===== src/rtl/modexp_ctrl_if.sv =====
// Request and datapath bundle for the modular-exponentiation sequencer.
// slave  : the sequencer side (takes requests, drives the multiplier/modulo controls).
// master : the environment side (issues requests, hosts the multiplier and modulo stage).
interface modexp_ctrl_if #(
  parameter int WIDTH     = 6,
  parameter int EXP_WIDTH = 6
);
  // request / response handshake
  logic                 start;
  logic [WIDTH-1:0]     base;
  logic [EXP_WIDTH-1:0] exponent;
  logic                 busy;
  logic                 done;
  logic [WIDTH-1:0]     result;

  // shared multiplier and registered modulo stage
  logic [WIDTH-1:0]     mul_a;
  logic [WIDTH-1:0]     mul_b;
  logic                 mod_hold;
  logic [WIDTH-1:0]     mod_result;

  modport slave (
    input  start, base, exponent, mod_result,
    output busy, done, result, mul_a, mul_b, mod_hold
  );

  modport master (
    output start, base, exponent, mod_result,
    input  busy, done, result, mul_a, mul_b, mod_hold
  );
endinterface


===== src/rtl/modexp_ctrl.sv =====
// Sequencer computing base^exponent mod (2**WIDTH-1) by left-to-right square-and-multiply,
// time-sharing one external multiplier and a registered modulo stage (1-cycle latency).
// Ports: clk, rst_n (async active-low), bus (modexp_ctrl_if.slave: start/base/exponent in,
//   busy/done/result out, mul_a/mul_b/mod_hold out to the datapath, mod_result back in).
// Optional build macro MODEXP_ZSKIP_EN: leading-zero exponent bits take a single SKIP
//   cycle instead of a square pass (results identical, shorter latency).
module modexp_ctrl #(
  parameter int WIDTH     = 6,
  parameter int EXP_WIDTH = 6
) (
  input  logic           clk,
  input  logic           rst_n,
  modexp_ctrl_if.slave   bus
);

  localparam int IDX_W = (EXP_WIDTH > 1) ? $clog2(EXP_WIDTH) : 1;
  localparam logic [IDX_W-1:0] IDX_TOP = IDX_W'(EXP_WIDTH - 1);
  localparam logic [WIDTH-1:0] ONE     = WIDTH'(1);

  typedef enum logic [2:0] {
    S_IDLE,
    S_LOAD,
    S_SQ,
    S_SQ_CAP,
    S_MUL,
    S_MUL_CAP,
    S_SKIP,
    S_DONE
  } state_t;

  state_t               state, state_d;
  logic [WIDTH-1:0]     base_q;
  logic [EXP_WIDTH-1:0] exp_q;
  logic [WIDTH-1:0]     acc, acc_d;
  logic [IDX_W-1:0]     idx, idx_d;
  logic [WIDTH-1:0]     result_q;
  logic [WIDTH-1:0]     mul_a_q, mul_b_q;

  // Entry state of the first bit (after LOAD) and of the following bit.
  state_t               load_entry;
  state_t               nb_entry;
  state_t               nb_state;
  logic [IDX_W-1:0]     nb_idx;

`ifdef MODEXP_ZSKIP_EN
  // Set while every exponent bit processed so far has been zero; acc is still 1
  // in that region, so squaring would be wasted work.
  logic                 lead;
`endif

  // ------------------------------------------------------------------
  // Bit sequencing helpers
  // ------------------------------------------------------------------
  always_comb begin
    nb_idx = idx - IDX_W'(1);
`ifdef MODEXP_ZSKIP_EN
    load_entry = exp_q[IDX_TOP] ? S_SQ : S_SKIP;
    nb_entry   = (lead && !exp_q[nb_idx]) ? S_SKIP : S_SQ;
`else
    load_entry = S_SQ;
    nb_entry   = S_SQ;
`endif
    // Last bit finished -> DONE, otherwise move one bit towards the LSB.
    nb_state = (idx == '0) ? S_DONE : nb_entry;
  end

  // ------------------------------------------------------------------
  // Next-state and datapath-register updates
  // ------------------------------------------------------------------
  always_comb begin
    state_d = state;
    acc_d   = acc;
    idx_d   = idx;

    unique case (state)
      S_IDLE: begin
        if (bus.start) begin
          state_d = S_LOAD;
        end
      end

      S_LOAD: begin
        acc_d   = ONE;
        idx_d   = IDX_TOP;
        state_d = load_entry;
      end

      // Modulo stage registers acc*acc at the end of this cycle.
      S_SQ: begin
        state_d = S_SQ_CAP;
      end

      S_SQ_CAP: begin
        acc_d = bus.mod_result;
        if (exp_q[idx]) begin
          state_d = S_MUL;
        end else begin
          state_d = nb_state;
          if (idx != '0) begin
            idx_d = nb_idx;
          end
        end
      end

      // Modulo stage registers acc*base at the end of this cycle.
      S_MUL: begin
        state_d = S_MUL_CAP;
      end

      S_MUL_CAP: begin
        acc_d   = bus.mod_result;
        state_d = nb_state;
        if (idx != '0) begin
          idx_d = nb_idx;
        end
      end

      // Leading zero bit: acc stays 1, no multiplier traffic.
      S_SKIP: begin
        state_d = nb_state;
        if (idx != '0) begin
          idx_d = nb_idx;
        end
      end

      S_DONE: begin
        state_d = S_IDLE;
      end

      default: begin
        state_d = S_IDLE;
      end
    endcase
  end

  // ------------------------------------------------------------------
  // State and data registers
  // ------------------------------------------------------------------
  always_ff @(posedge clk or negedge rst_n) begin
    if (!rst_n) begin
      state    <= S_IDLE;
      base_q   <= '0;
      exp_q    <= '0;
      acc      <= '0;
      idx      <= IDX_TOP;
      result_q <= '0;
      mul_a_q  <= '0;
      mul_b_q  <= '0;
    end else begin
      state <= state_d;
      acc   <= acc_d;
      idx   <= idx_d;

      // Operands are captured once, on the accepting edge only.
      if (state == S_IDLE && bus.start) begin
        base_q <= bus.base;
        exp_q  <= bus.exponent;
      end

      // Multiplier operands are registered on entry to SQ/MUL so they are
      // stable for the whole cycle and hold their value elsewhere.
      if (state_d == S_SQ) begin
        mul_a_q <= acc_d;
        mul_b_q <= acc_d;
      end else if (state_d == S_MUL) begin
        mul_a_q <= acc_d;
        mul_b_q <= base_q;
      end

      // Result is loaded on entry to DONE so it is valid alongside done.
      if (state_d == S_DONE) begin
        result_q <= acc_d;
      end
    end
  end

`ifdef MODEXP_ZSKIP_EN
  always_ff @(posedge clk or negedge rst_n) begin
    if (!rst_n) begin
      lead <= 1'b1;
    end else if (state_d == S_SQ) begin
      lead <= 1'b0;
    end else if (state == S_LOAD) begin
      lead <= 1'b1;
    end
  end
`endif

  // ------------------------------------------------------------------
  // Outputs (state-decoded, so async reset takes effect immediately)
  // ------------------------------------------------------------------
  assign bus.busy     = (state != S_IDLE) && (state != S_DONE);
  assign bus.done     = (state == S_DONE);
  assign bus.mod_hold = !((state == S_SQ) || (state == S_MUL));
  assign bus.result   = result_q;
  assign bus.mul_a    = mul_a_q;
  assign bus.mul_b    = mul_b_q;

endmodule


===== src/flat_wrapper.sv =====
// flat-port wrapper written by rule: the top's interface ports become plain ports
module modexp_ctrl_flat 
#(
  parameter int WIDTH     = 6,
  parameter int EXP_WIDTH = 6
)
  (clk, rst_n, bus_start, bus_base, bus_exponent, bus_mod_result, bus_busy, bus_done, bus_result, bus_mul_a, bus_mul_b, bus_mod_hold);
  modexp_ctrl_if #(.WIDTH(WIDTH), .EXP_WIDTH(EXP_WIDTH)) bus_i ();
  input  logic clk;
  input  logic rst_n;
  input wire logic [$bits(bus_i.start)-1:0] bus_start;
  input wire logic [$bits(bus_i.base)-1:0] bus_base;
  input wire logic [$bits(bus_i.exponent)-1:0] bus_exponent;
  input wire logic [$bits(bus_i.mod_result)-1:0] bus_mod_result;
  output wire logic [$bits(bus_i.busy)-1:0] bus_busy;
  output wire logic [$bits(bus_i.done)-1:0] bus_done;
  output wire logic [$bits(bus_i.result)-1:0] bus_result;
  output wire logic [$bits(bus_i.mul_a)-1:0] bus_mul_a;
  output wire logic [$bits(bus_i.mul_b)-1:0] bus_mul_b;
  output wire logic [$bits(bus_i.mod_hold)-1:0] bus_mod_hold;
  assign bus_i.start = bus_start;
  assign bus_i.base = bus_base;
  assign bus_i.exponent = bus_exponent;
  assign bus_i.mod_result = bus_mod_result;
  assign bus_busy = bus_i.busy;
  assign bus_done = bus_i.done;
  assign bus_result = bus_i.result;
  assign bus_mul_a = bus_i.mul_a;
  assign bus_mul_b = bus_i.mul_b;
  assign bus_mod_hold = bus_i.mod_hold;
  modexp_ctrl #(.WIDTH(WIDTH), .EXP_WIDTH(EXP_WIDTH)) u_core (.clk(clk), .rst_n(rst_n), .bus(bus_i));
endmodule

===== config.mk =====
export PLATFORM = asap7
export DESIGN_NAME = modexp_ctrl_flat
export DESIGN_NICKNAME = d
export VERILOG_FILES = /design/src/rtl/modexp_ctrl_if.sv /design/src/rtl/modexp_ctrl.sv /design/src/flat_wrapper.sv
export SDC_FILE = /design/constraint.sdc
export NUM_CORES = 1
export LEC_CHECK = 0
export ABC_AREA = 1
export BUFFER_PORTS_ARGS = -buffer_cell BUFx4_ASAP7_75t_R
export CAP_MARGIN = 20
export CELL_PAD_IN_SITES_DETAIL_PLACEMENT = 1
export CELL_PAD_IN_SITES_GLOBAL_PLACEMENT = 1
export CORE_MARGIN = 1.5
export CORE_UTILIZATION = 49
export CORNER = TC
export DETAILED_ROUTE_END_ITERATION = 16
export GPL_ROUTABILITY_DRIVEN = 0
export GPL_TIMING_DRIVEN = 0
export PLACE_DENSITY_LB_ADDON = 0.25
export RECOVER_POWER = 100
export SLEW_MARGIN = 5
export SYNTH_ARGS = -nofsm -noshare
export SYNTH_HDL_FRONTEND = slang
export SYNTH_SLANG_ARGS = --single-unit
export TNS_END_PERCENT = 30

===== constraint.sdc =====
# times in ps, capacitances in fF
create_clock -name clk -period 590 [get_ports clk]
set_clock_uncertainty 20 [all_clocks]
set_input_delay 29.5 -clock clk [delete_from_list [all_inputs] [get_ports clk]]
set_output_delay 29.5 -clock clk [all_outputs]
set_load 0.5 [all_outputs]

After elaboration in Yosys (flattened, before gate mapping) --
Cells that the tools add are included. Widths: inputs -> output; s select.
Storage, ports and cells: register bits 42, input bits 21
Operators by class: add/sub/neg operators 1, order comparisons 1, equal/unequal tests 12, muxes and demuxes 14, reduce and logical (&&, ||, !) cells 13
Operators with widths (count):
- $mux 6 | 4
- $pmux 3 s7 | 1
- $eq 3x3->1 const B | 6
- $mux 3 | 5
- $pmux 6 s2 | 1
- $eq 3x2->1 const B | 3
- $pmux 3 s3 | 1
- $reduce_bool 3->1 | 3
- $logic_not 3->1 | 2
- $lt 3x4->1 const B | 1
- $reduce_or 2->1 | 2
- $bmux 1 s3 | 1
- $eq 3x1->1 const B | 1
- $ne 3x3->1 const B | 1
- $sub 3x1->3 const B | 1
- $logic_and 1x1->1 | 2
- $ne 2x2->1 const B | 1
- $reduce_and 2->1 | 1
- $reduce_bool 2->1 | 1
- $logic_not 1->1 | 1
- $logic_or 1x1->1 | 1
- $mux 1 | 1

Longest topological paths before layout --
Gate-level depths: netlist of run 1.
depth after elaboration 7, mapped depth 10

Least setup slack after synthesis of run 1 --
Ideal clock, no wire load.
path kind register -> register, start point register u_core.state[0], end point register u_core.mul_b_q[0] (netlist: u_core.bus.mul_b[0]), data arrival time 279.8 ps, data required time 550.1 ps, path slack 270.3 ps, cell stages (with the launch flop) 10, path through DFFASRHQNx1 -> NOR2x2 -> NAND2x2 -> INVx3 -> AOI21x1 -> OAI21x1 -> AOI21x1 -> BUFx6f -> AOI21x1 -> NAND2x2
On the way: word-level cells in the longest chain between the ends 5
RTL lines:
- from (decl) | line modexp_ctrl.sv:31 | state_t state, state_d;
- from (signal assigned) | line modexp_ctrl.sv:150 | state <= state_d;
- $eq 3x3->1 | line modexp_ctrl.sv:75 | unique case (state)
- $reduce_or 2->1 (no line)
- $pmux 3 s7 | line modexp_ctrl.sv:75
- $eq 3x2->1 or $eq 3x3->1 (tied branches) | line modexp_ctrl.sv:162, modexp_ctrl.sv:165
- $mux 6 or $reduce_bool 2->1 (tied branches)
- to (signal assigned) | line modexp_ctrl.sv:167 | mul_b_q <= base_q;
- to (decl) | line modexp_ctrl.sv:37 | logic [WIDTH-1:0] mul_a_q, mul_b_q;
Several ways; a longest one is shown, not always the timed one. A chain may end at the register's enable or synchronous reset.

Final worst setup path of run 1 --
start point register u_core.idx[0], end point register u_core.mul_b_q[5] (netlist: u_core.bus.mul_b[5])
On the way: word-level cells in the longest chain between the ends 6
RTL lines:
- from (decl) | line modexp_ctrl.sv:35 | logic [IDX_W-1:0] idx, idx_d;
- from (signal assigned) | line modexp_ctrl.sv:152 | idx <= idx_d;
- $bmux 1 s3 or $logic_not 3->1 (tied branches) | line modexp_ctrl.sv:95, modexp_ctrl.sv:64
- $mux 1 (implied by the code) or $mux 3 (tied branches) | line modexp_ctrl.sv:95, modexp_ctrl.sv:64
- $mux 3 | line modexp_ctrl.sv:95 | if (exp_q[idx]) begin
- $pmux 3 s7 (*) | line modexp_ctrl.sv:75
- $eq 3x2->1 or $eq 3x3->1 (tied branches) | line modexp_ctrl.sv:162, modexp_ctrl.sv:165
- $mux 6 or $reduce_bool 2->1 (tied branches)
Mark *: on every way between the ends. The rest lies on a longest branch, timed or not. The select of a mux whose other input is x is not followed.

==> impl_metrics.csv, run 1 <==
group,metric,value,unit
critical_path,crit_slowest_cell,"NAND2x1",
power_and_ir_drop,p_clk_share,7.5,%
sta,period_minus_slack,430,ps
sta,grt_setup_unrepaired,"no",
run,drv_cap,0,
finish,n_antenna_cell,0,
critical_path,cp-start-kind,"flop",
critical_path,cp.required,609,ps
detailed_routing,drc,0,
critical_path,crit_fanout,8,
power_and_ir_drop,power.switching,0.000280,W
floorplanning,start_util,51.7,%
global_route,grt_pass1_vias,2588,
finish,num-nets-final,387,
logic_synthesis,synth_warnings,1,
logic_synthesis,synth_area_leader_cell,"DFFASRHQNx1",
sta,setup_violations,0,
placement,port_buffers,41,
floorplanning,die_height,11.5,um
detailed_routing,drtPass1Iterations,3,
clock_tree,cts_setup_buffers,0,
logic_synthesis,ys_seq_area_share,45.1,%
sta,max_slew_margin,40.8,%
clock_tree,tritoncts,"built",
finish,fillCellCount,533,
critical_path,crit_buf_inv,3,
detailed_routing,wl_per_cell,2.14,um
sta,fmax,2.32,GHz
run_status,status,"finished clean",
critical_path,path_cells,"BUFx2, INVx1, NAND2x1, NAND2x2, AOI21x1, OAI21x1, NAND2x1, INVx6, NAND2x1, NAND2x2",
global_route,grt_max_degree,43,
finish,drive_gt1_share,29.8,%
power_and_ir_drop,pwr_density_cell,12900,nW/um2
finish,final_util,65.9,%
sta,tightestPinTransition,190,ps
logic_synthesis,synthCells,248,
logic_synthesis,netlist_area,35.3,um2
detailed_routing,antenna_left,0,
placement,dp_hpwl,561,um
logic_synthesis,syn_area_per_cell,0.142,um2
logic_synthesis,synth_cell_types,24,
detailed_routing,drt_wl_total,912,um
finish,final_common_cell,"BUFx2",
clock_tree,insertion_delay,55,ps
global_route,grt_overflow,0,
floorplanning,die-area,132,um2
power_and_ir_drop,switching_share,48.4,%
logic_synthesis,synth.area.top_cells,"DFFASRHQNx1, NOR2x1, AOI21x1",
clock_tree,numCtsBuffers,5,
global_route,grt_use_total,8.50,%
sta,slew_violations,0,
finish,final_cell_mix,"BUFx2, DFFASRHQNx1, TIEHIx1, BUFx4, NOR2x1",
critical_path,max_stage_delay,63,ps
clock_tree,cts_root_buffer,"BUFx2",
clock_tree,clock-sinks,42,
clock_tree,clkSlewWorstSetupHoldPaths,40,ps
sta,finalHoldViolCount,0,
global_route,grt_pass1_wl,1440,um
clock_tree,htree_levels,2,
clock_tree,clk_path_buf_depth,2,
power_and_ir_drop,peakVddDrop,3.01,mV
sta,post-route-period-util,72.9,%
critical_path,critical_path_class,"flop to flop",
critical_path,cpMostUsedCell,"NAND2x1",
sta,holdWs,1.42,ps
floorplanning,row_count,30,
detailed_routing,vias_per_cell,6.26,
power_and_ir_drop,pwr-share-comb,62.4,%
floorplanning,core,68.2,um2
finish,syn2layout_area_growth,27.3,%
floorplanning,io-pin-count,42,
critical_path,endpoint_kind,"flop",
power_and_ir_drop,p_int,0.000299,W
critical_path,arrival,449,ps
critical_path,crit_family,"simple AND/OR/NAND/NOR gates",
logic_synthesis,netlist.area_leader.share,45.1,%
power_and_ir_drop,p_leak,29.3,nW
min_path,hp-class,"input pin to flop",
detailed_routing,drt_iter0_markers,38,
floorplanning,die-width,11.5,um
sta,final.setup.tns,0,ps
logic_synthesis,ys_ff_latch,42,
power_and_ir_drop,power_frac_seq,30.1,%
detailed_routing,num_vias,2665,
power groups by stage:
stage / registers [W] / logic [W] / clock network (W)
5_1_grt: 0.000177 / 0.000379 / 0.0000449
6_report: 0.000174 / 0.000361 / 0.0000431
2_1_floorplan: 0.000174 / 0.000299 / 0
4_1_cts: 0.000175 / 0.000372 / 0.0000421
3_3_place_gp: 0.000176 / 0.000361 / 0
3_5_place_dp: 0.000178 / 0.000367 / 0
area by class of cell:
cell class	instances	area, um2	share of cell area [%]
flip-flops and latches	42	15.9	35.4
multi-input cells	153	15.7	34.8
repair buffers	70	6.30	14.0
inverters	40	1.91	4.25
tie cells	42	1.84	4.09
well taps	60	1.75	3.89
plain buffers	12	0.948	2.11
clock buffers	6	0.539	1.20
clock inverters	1	0.0729	0.162
through the flow:
step                area [um2]  worst slack (ps)  power, W  cells
floorplan                 37.1               270  0.000472    289
global placement          43.0               250  0.000536    390
detailed placement        43.0               245  0.000545    390
CTS                       45.7               238  0.000589    425
global route              44.9               149  0.000600    426
finish                    44.9               160  0.000579    426
layer usage:
layer,global-route usage (%),routed length (um),up-vias
M1,-,-,956
M4,2.51,88,23
M5,1.33,17,0
M3,19.5,507,189
M7,0,0,-
M2,17.4,298,1497
M6,0,0,0
Yosys cell counts, drive strengths merged:
library cell	number
DFFASRHQN	42
BUF	12
NOR2	39
TIEHI	1
OA21	1
AND2	5
NAND3	7
AOI211	1
AOI21	21
AO21	19
NAND2	37
OR3	1
AND3	4
INV	40
OAI21	18
path summary, 6_finish.rpt:
| path | cells past startpoint | from | end | slack (ps) |
|---|---|---|---|---|
| max reg2reg | 10 | u_core.idx[0] | u_core.bus.mul_b[5] | 160 |
| max in group asynchronous | 3 | rst_n | u_core.idx[0] | 442 |
| min | 3 | bus_mod_result[5] | u_core.acc[5] | 1 |
| min in group asynchronous | 3 | rst_n | u_core.bus.mul_a[4] | 24 |
| min reg2reg | 1 | u_core.bus.mul_a[4] | u_core.bus.mul_a[4] | 35 |
| max | 10 | u_core.idx[0] | u_core.bus.mul_b[5] | 160 |
sequential cells by signal, summed over array words and instances (netlist names):
| name | cells |
|---|---|
| u_core.state | 3 |
| u_core.base_q | 6 |
| u_core.acc | 6 |
| u_core.bus.result | 6 |
| u_core.bus.mul_a | 6 |
| u_core.idx | 3 |
| u_core.exp_q | 6 |
| u_core.bus.mul_b | 6 |
logic make-up after synthesis:
logic type | after synthesis | share of synthesized area [%]
AOI/OAI and AO/OA | 60 | 18.4
buffers and inverters | 52 | 9.09
DFF | 42 | 45.1
and+or+nand+nor | 93 | 27.3
other | 1 | 0.124
worst reg2reg max path: cells and delay by family, from the launching register on:
kind	cells	stage delay, ps
simple gates	5	155
buf+inv	3	110
compound gates	2	67
flops	1	62
repair_timing:
action                                 4_1_cts  5_1_grt
hold buffers                                28        1
endpoints found under the hold margin       56        1
gates resized for setup                      0        0
No activity file was read; power rests on OpenSTA's default activity.
==> run 2: changes to the inputs <==
--- a/config.mk
+++ b/config.mk
@@ -5,13 +5,13 @@
 export SDC_FILE = /design/constraint.sdc
 export NUM_CORES = 1
 export LEC_CHECK = 0
-export ABC_AREA = 1
+export ABC_AREA = 0
 export BUFFER_PORTS_ARGS = -buffer_cell BUFx4_ASAP7_75t_R
 export CAP_MARGIN = 20
 export CELL_PAD_IN_SITES_DETAIL_PLACEMENT = 1
 export CELL_PAD_IN_SITES_GLOBAL_PLACEMENT = 1
 export CORE_MARGIN = 1.5
-export CORE_UTILIZATION = 49
+export CORE_UTILIZATION = 41
 export CORNER = TC
 export DETAILED_ROUTE_END_ITERATION = 16
 export GPL_ROUTABILITY_DRIVEN = 0
==> constraint.sdc (replaced) <==
# times in ps, capacitances in fF
create_clock -name clk -period 390 [get_ports clk]
set_clock_uncertainty 20 [all_clocks]
set_input_delay 19.5 -clock clk [delete_from_list [all_inputs] [get_ports clk]]
set_output_delay 19.5 -clock clk [all_outputs]
set_load 0.5 [all_outputs]
==> run 2 against run 1 <==
- cell count is 0.47% lower
- clock power is 40% higher
- non-clock buffer count is 20 higher
- combinational power is 38% higher
- worst hold slack better by 5.0 ps
- global-route usage is 2.2 points lower
- sequential power is 54% higher
- core utilization is 8.5 points lower
- via count is 12% lower
- register-to-register slack worse by 130 ps
- first-iteration DRC count is 61% higher
- critical path type unchanged
- largest power group unchanged
- highest routed layer unchanged
==> impl_metrics.csv, run 2 <==
group,metric,value,unit
run_status,status,"finished clean",
clock_tree,clkSlewWorstSetupHoldPaths,36,ps
global_route,use_m3,13.3,%
logic_synthesis,synth_cell_types,32,
finish,final_util,57.4,%
global_route,grt_pass1_vias,2389,
finish,seqCellArea,15.9,um2
clock_tree,cts_setup_buffers,0,
logic_synthesis,netlist.area_leader.share,49.5,%
sta,grt_setup_unrepaired,"no",
floorplanning,die_height,11.9,um
clock_tree,cts_root_buffer,"BUFx2",
detailed_routing,drt_iter0_markers,61,
clock_tree,htree_levels,2,
clock_tree,tritoncts,"built",
finish,drive_gt1_share,44.7,%
logic_synthesis,synthCells,222,
clock_tree,numCtsBuffers,5,
sta,post-route-period-util,92.1,%
detailed_routing,drt_wl_total,664,um
global_route,use_m2,13.5,%
finish,fillCellCount,581,
logic_synthesis,ys_seq_area_share,49.5,%
global_route,grt_max_degree,43,
min_path,hp-class,"input pin to asynchronous set/reset pin",
global_route,grt_overflow,0,
power_and_ir_drop,p_clk_share,7.3,%
global_route,grt_use_total,6.26,%
sta,tightestPinTransition,208,ps
power_and_ir_drop,p_leak,29.4,nW
detailed_routing,num_vias,2341,
finish,syn2layout_area_growth,35.8,%
global_route,grt_pass1_wl,1120,um
critical_path,cp.required,406,ps
power_and_ir_drop,pwr-share-comb,60.3,%
power_and_ir_drop,pwr_density_cell,19000,nW/um2
clock_tree,insertion_delay,56,ps
floorplanning,die-width,11.9,um
logic_synthesis,synth.area.top_cells,"DFFASRHQNx1, OA21x2, INVx1",
detailed_routing,wl_per_cell,1.57,um
logic_synthesis,synth_warnings,1,
critical_path,crit_fanout,10,
logic_synthesis,netlist_area,32.1,um2
power_and_ir_drop,peakVddDrop,3.50,mV
floorplanning,die-area,140,um2
logic_synthesis,syn_area_per_cell,0.145,um2
finish,final_common_cell,"BUFx2",
finish,num-nets-final,380,
logic_synthesis,synth_flop_cell,"DFFASRHQNx1",
power_and_ir_drop,switching_share,36.8,%
finish,n_antenna_cell,0,
critical_path,endpoint_kind,"flop",
sta,slew_violations,0,
sta,final.setup.tns,0,ps
clock_tree,clk_path_buf_depth,2,
floorplanning,row_count,32,
finish,multi_input_area,12.7,um2
logic_synthesis,async_reset_ff_share,100,%
detailed_routing,antenna_left,0,
placement,dp_hpwl,460,um
critical_path,cp-start-kind,"flop",
placement,port_buffers,41,
logic_synthesis,synth_common_cells,"DFFASRHQNx1, INVx1, AO21x1, OA21x2, AND2x2",
critical_path,crit_family,"simple AND/OR/NAND/NOR gates",
critical_path,max_stage_delay,96,ps
sta,setup_violations,0,
detailed_routing,drtPass1Iterations,3,
global_route,grt_util_m4,2.03,%
critical_path,path_cells,"AND2x4, AO21x1, OR3x1, AOI211x1, BUFx2, NOR2x1, AOI22x1",
detailed_routing,drc,0,
sta,period_minus_slack,359,ps
sta,fmax,2.78,GHz
sta,finalHoldViolCount,0,
logic_synthesis,synth_area_leader_cell,"DFFASRHQNx1",
sta,max_slew_margin,35.0,%
clock_tree,clock-sinks,42,
power_and_ir_drop,p_int,0.000523,W
critical_path,critical_path_class,"flop to flop",
floorplanning,io-pin-count,42,
power_and_ir_drop,power_frac_seq,32.4,%
critical_path,crit_slowest_cell,"DFFASRHQNx1",
floorplanning,core,76.0,um2
finish,final_cell_mix,"BUFx2, INVx1, DFFASRHQNx1, TIEHIx1, BUFx4",
power_and_ir_drop,power.switching,0.000305,W
global_route,busiest_layer,"M2",
floorplanning,start_util,42.3,%
run,drv_cap,0,
logic_synthesis,ys_ff_latch,42,
critical_path,crit_buf_inv,1,
detailed_routing,vias_per_cell,5.52,
critical_path,arrival,375,ps
[run 2: changes by cell type after synthesis, sizes merged, moves of 5 or more]
cell    change
AO21        +6
NAND2      -28
NOR2       -23
OAI21      -16
AOI211      +5
AOI22       +7
AND2       +11
AOI21      -16
OA21       +18
NAND3       -7
[run 2: area by class of cell]
type / count / share of cell area [%]
Inverter: 43 / 4.38
Tap cell: 64 / 4.28
Sequential cell: 42 / 36.5
Clock inverter: 1 / 0.167
Tie cell: 42 / 4.21
Timing Repair Buffer: 89 / 17.6
Clock buffer: 7 / 1.17
Multi-Input combinational cell: 123 / 29.1
Buffer: 13 / 2.64
[run 2: logic make-up after synthesis]
kind of cell               share of synthesized area [%]
DFF                                                 49.5
other                                              0.136
adders and majority gates                          0.408
buffers and inverters                               10.5
AOI/OAI and AO/OA                                   23.7
and+or+nand+nor                                     15.2
xor gates and xnor gates                           0.499
[run 2: power groups by stage]
stage	combinational (W)	clock, W	sequential, W
6_report	0.000499	0.0000605	0.000268
4_1_cts	0.000518	0.0000619	0.000270
5_1_grt	0.000530	0.0000653	0.000273
3_5_place_dp	0.000492	0	0.000275
3_3_place_gp	0.000488	0	0.000274
2_1_floorplan	0.000391	0	0.000269
[run 2: what timing repair did]
action,in CTS,in global routing
hold buffers,48,0
gates resized for setup,0,0
endpoints found under the hold margin,70,0
[run 2: path summary, 6_finish.rpt]
kind / start / end / slack (ps) / cells past startpoint
setup / recovery: u_core.idx[0] / u_core.idx[2] / 31 / 7
hold / removal: rst_n / u_core.exp_q[5] / 6 / 3
setup reg to reg: u_core.idx[0] / u_core.idx[2] / 31 / 7
hold reg to reg: u_core.bus.mul_a[4] / u_core.bus.mul_a[4] / 35 / 1
max in group asynchronous: rst_n / u_core.idx[2] / 242 / 3
min in group clk: bus_mod_result[1] / u_core.acc[1] / 7 / 5
[run 2: metal layers]
metal / wire length, um / part of all wire (%)
M2: 260 / 39
M3: 341 / 51
M4: 39 / 5.9
M5: 22 / 3.3
M6: 0 / 0
M7: 0 / 0
[run 2: tightest hold or removal path, delay by kind of cell]
kind     cells  cell delay, ps
buf+inv      3             107
[run 2: metrics by stage]
step | total power (W) | area, um2 | setup slack (ps) | hold WS, ps | instances
after floorplan | 0.000660 | 33.9 | 62.6 | -27.2 | 263
after detailed placement | 0.000767 | 40.0 | 40.2 | 24.1 | 368
after global routing | 0.000869 | 43.6 | 15.8 | 4.86 | 424
after CTS | 0.000850 | 44.1 | 36.8 | 7.29 | 424
after global placement | 0.000762 | 40.0 | 40.0 | 23.6 | 368
final | 0.000828 | 43.6 | 30.9 | 6.42 | 424
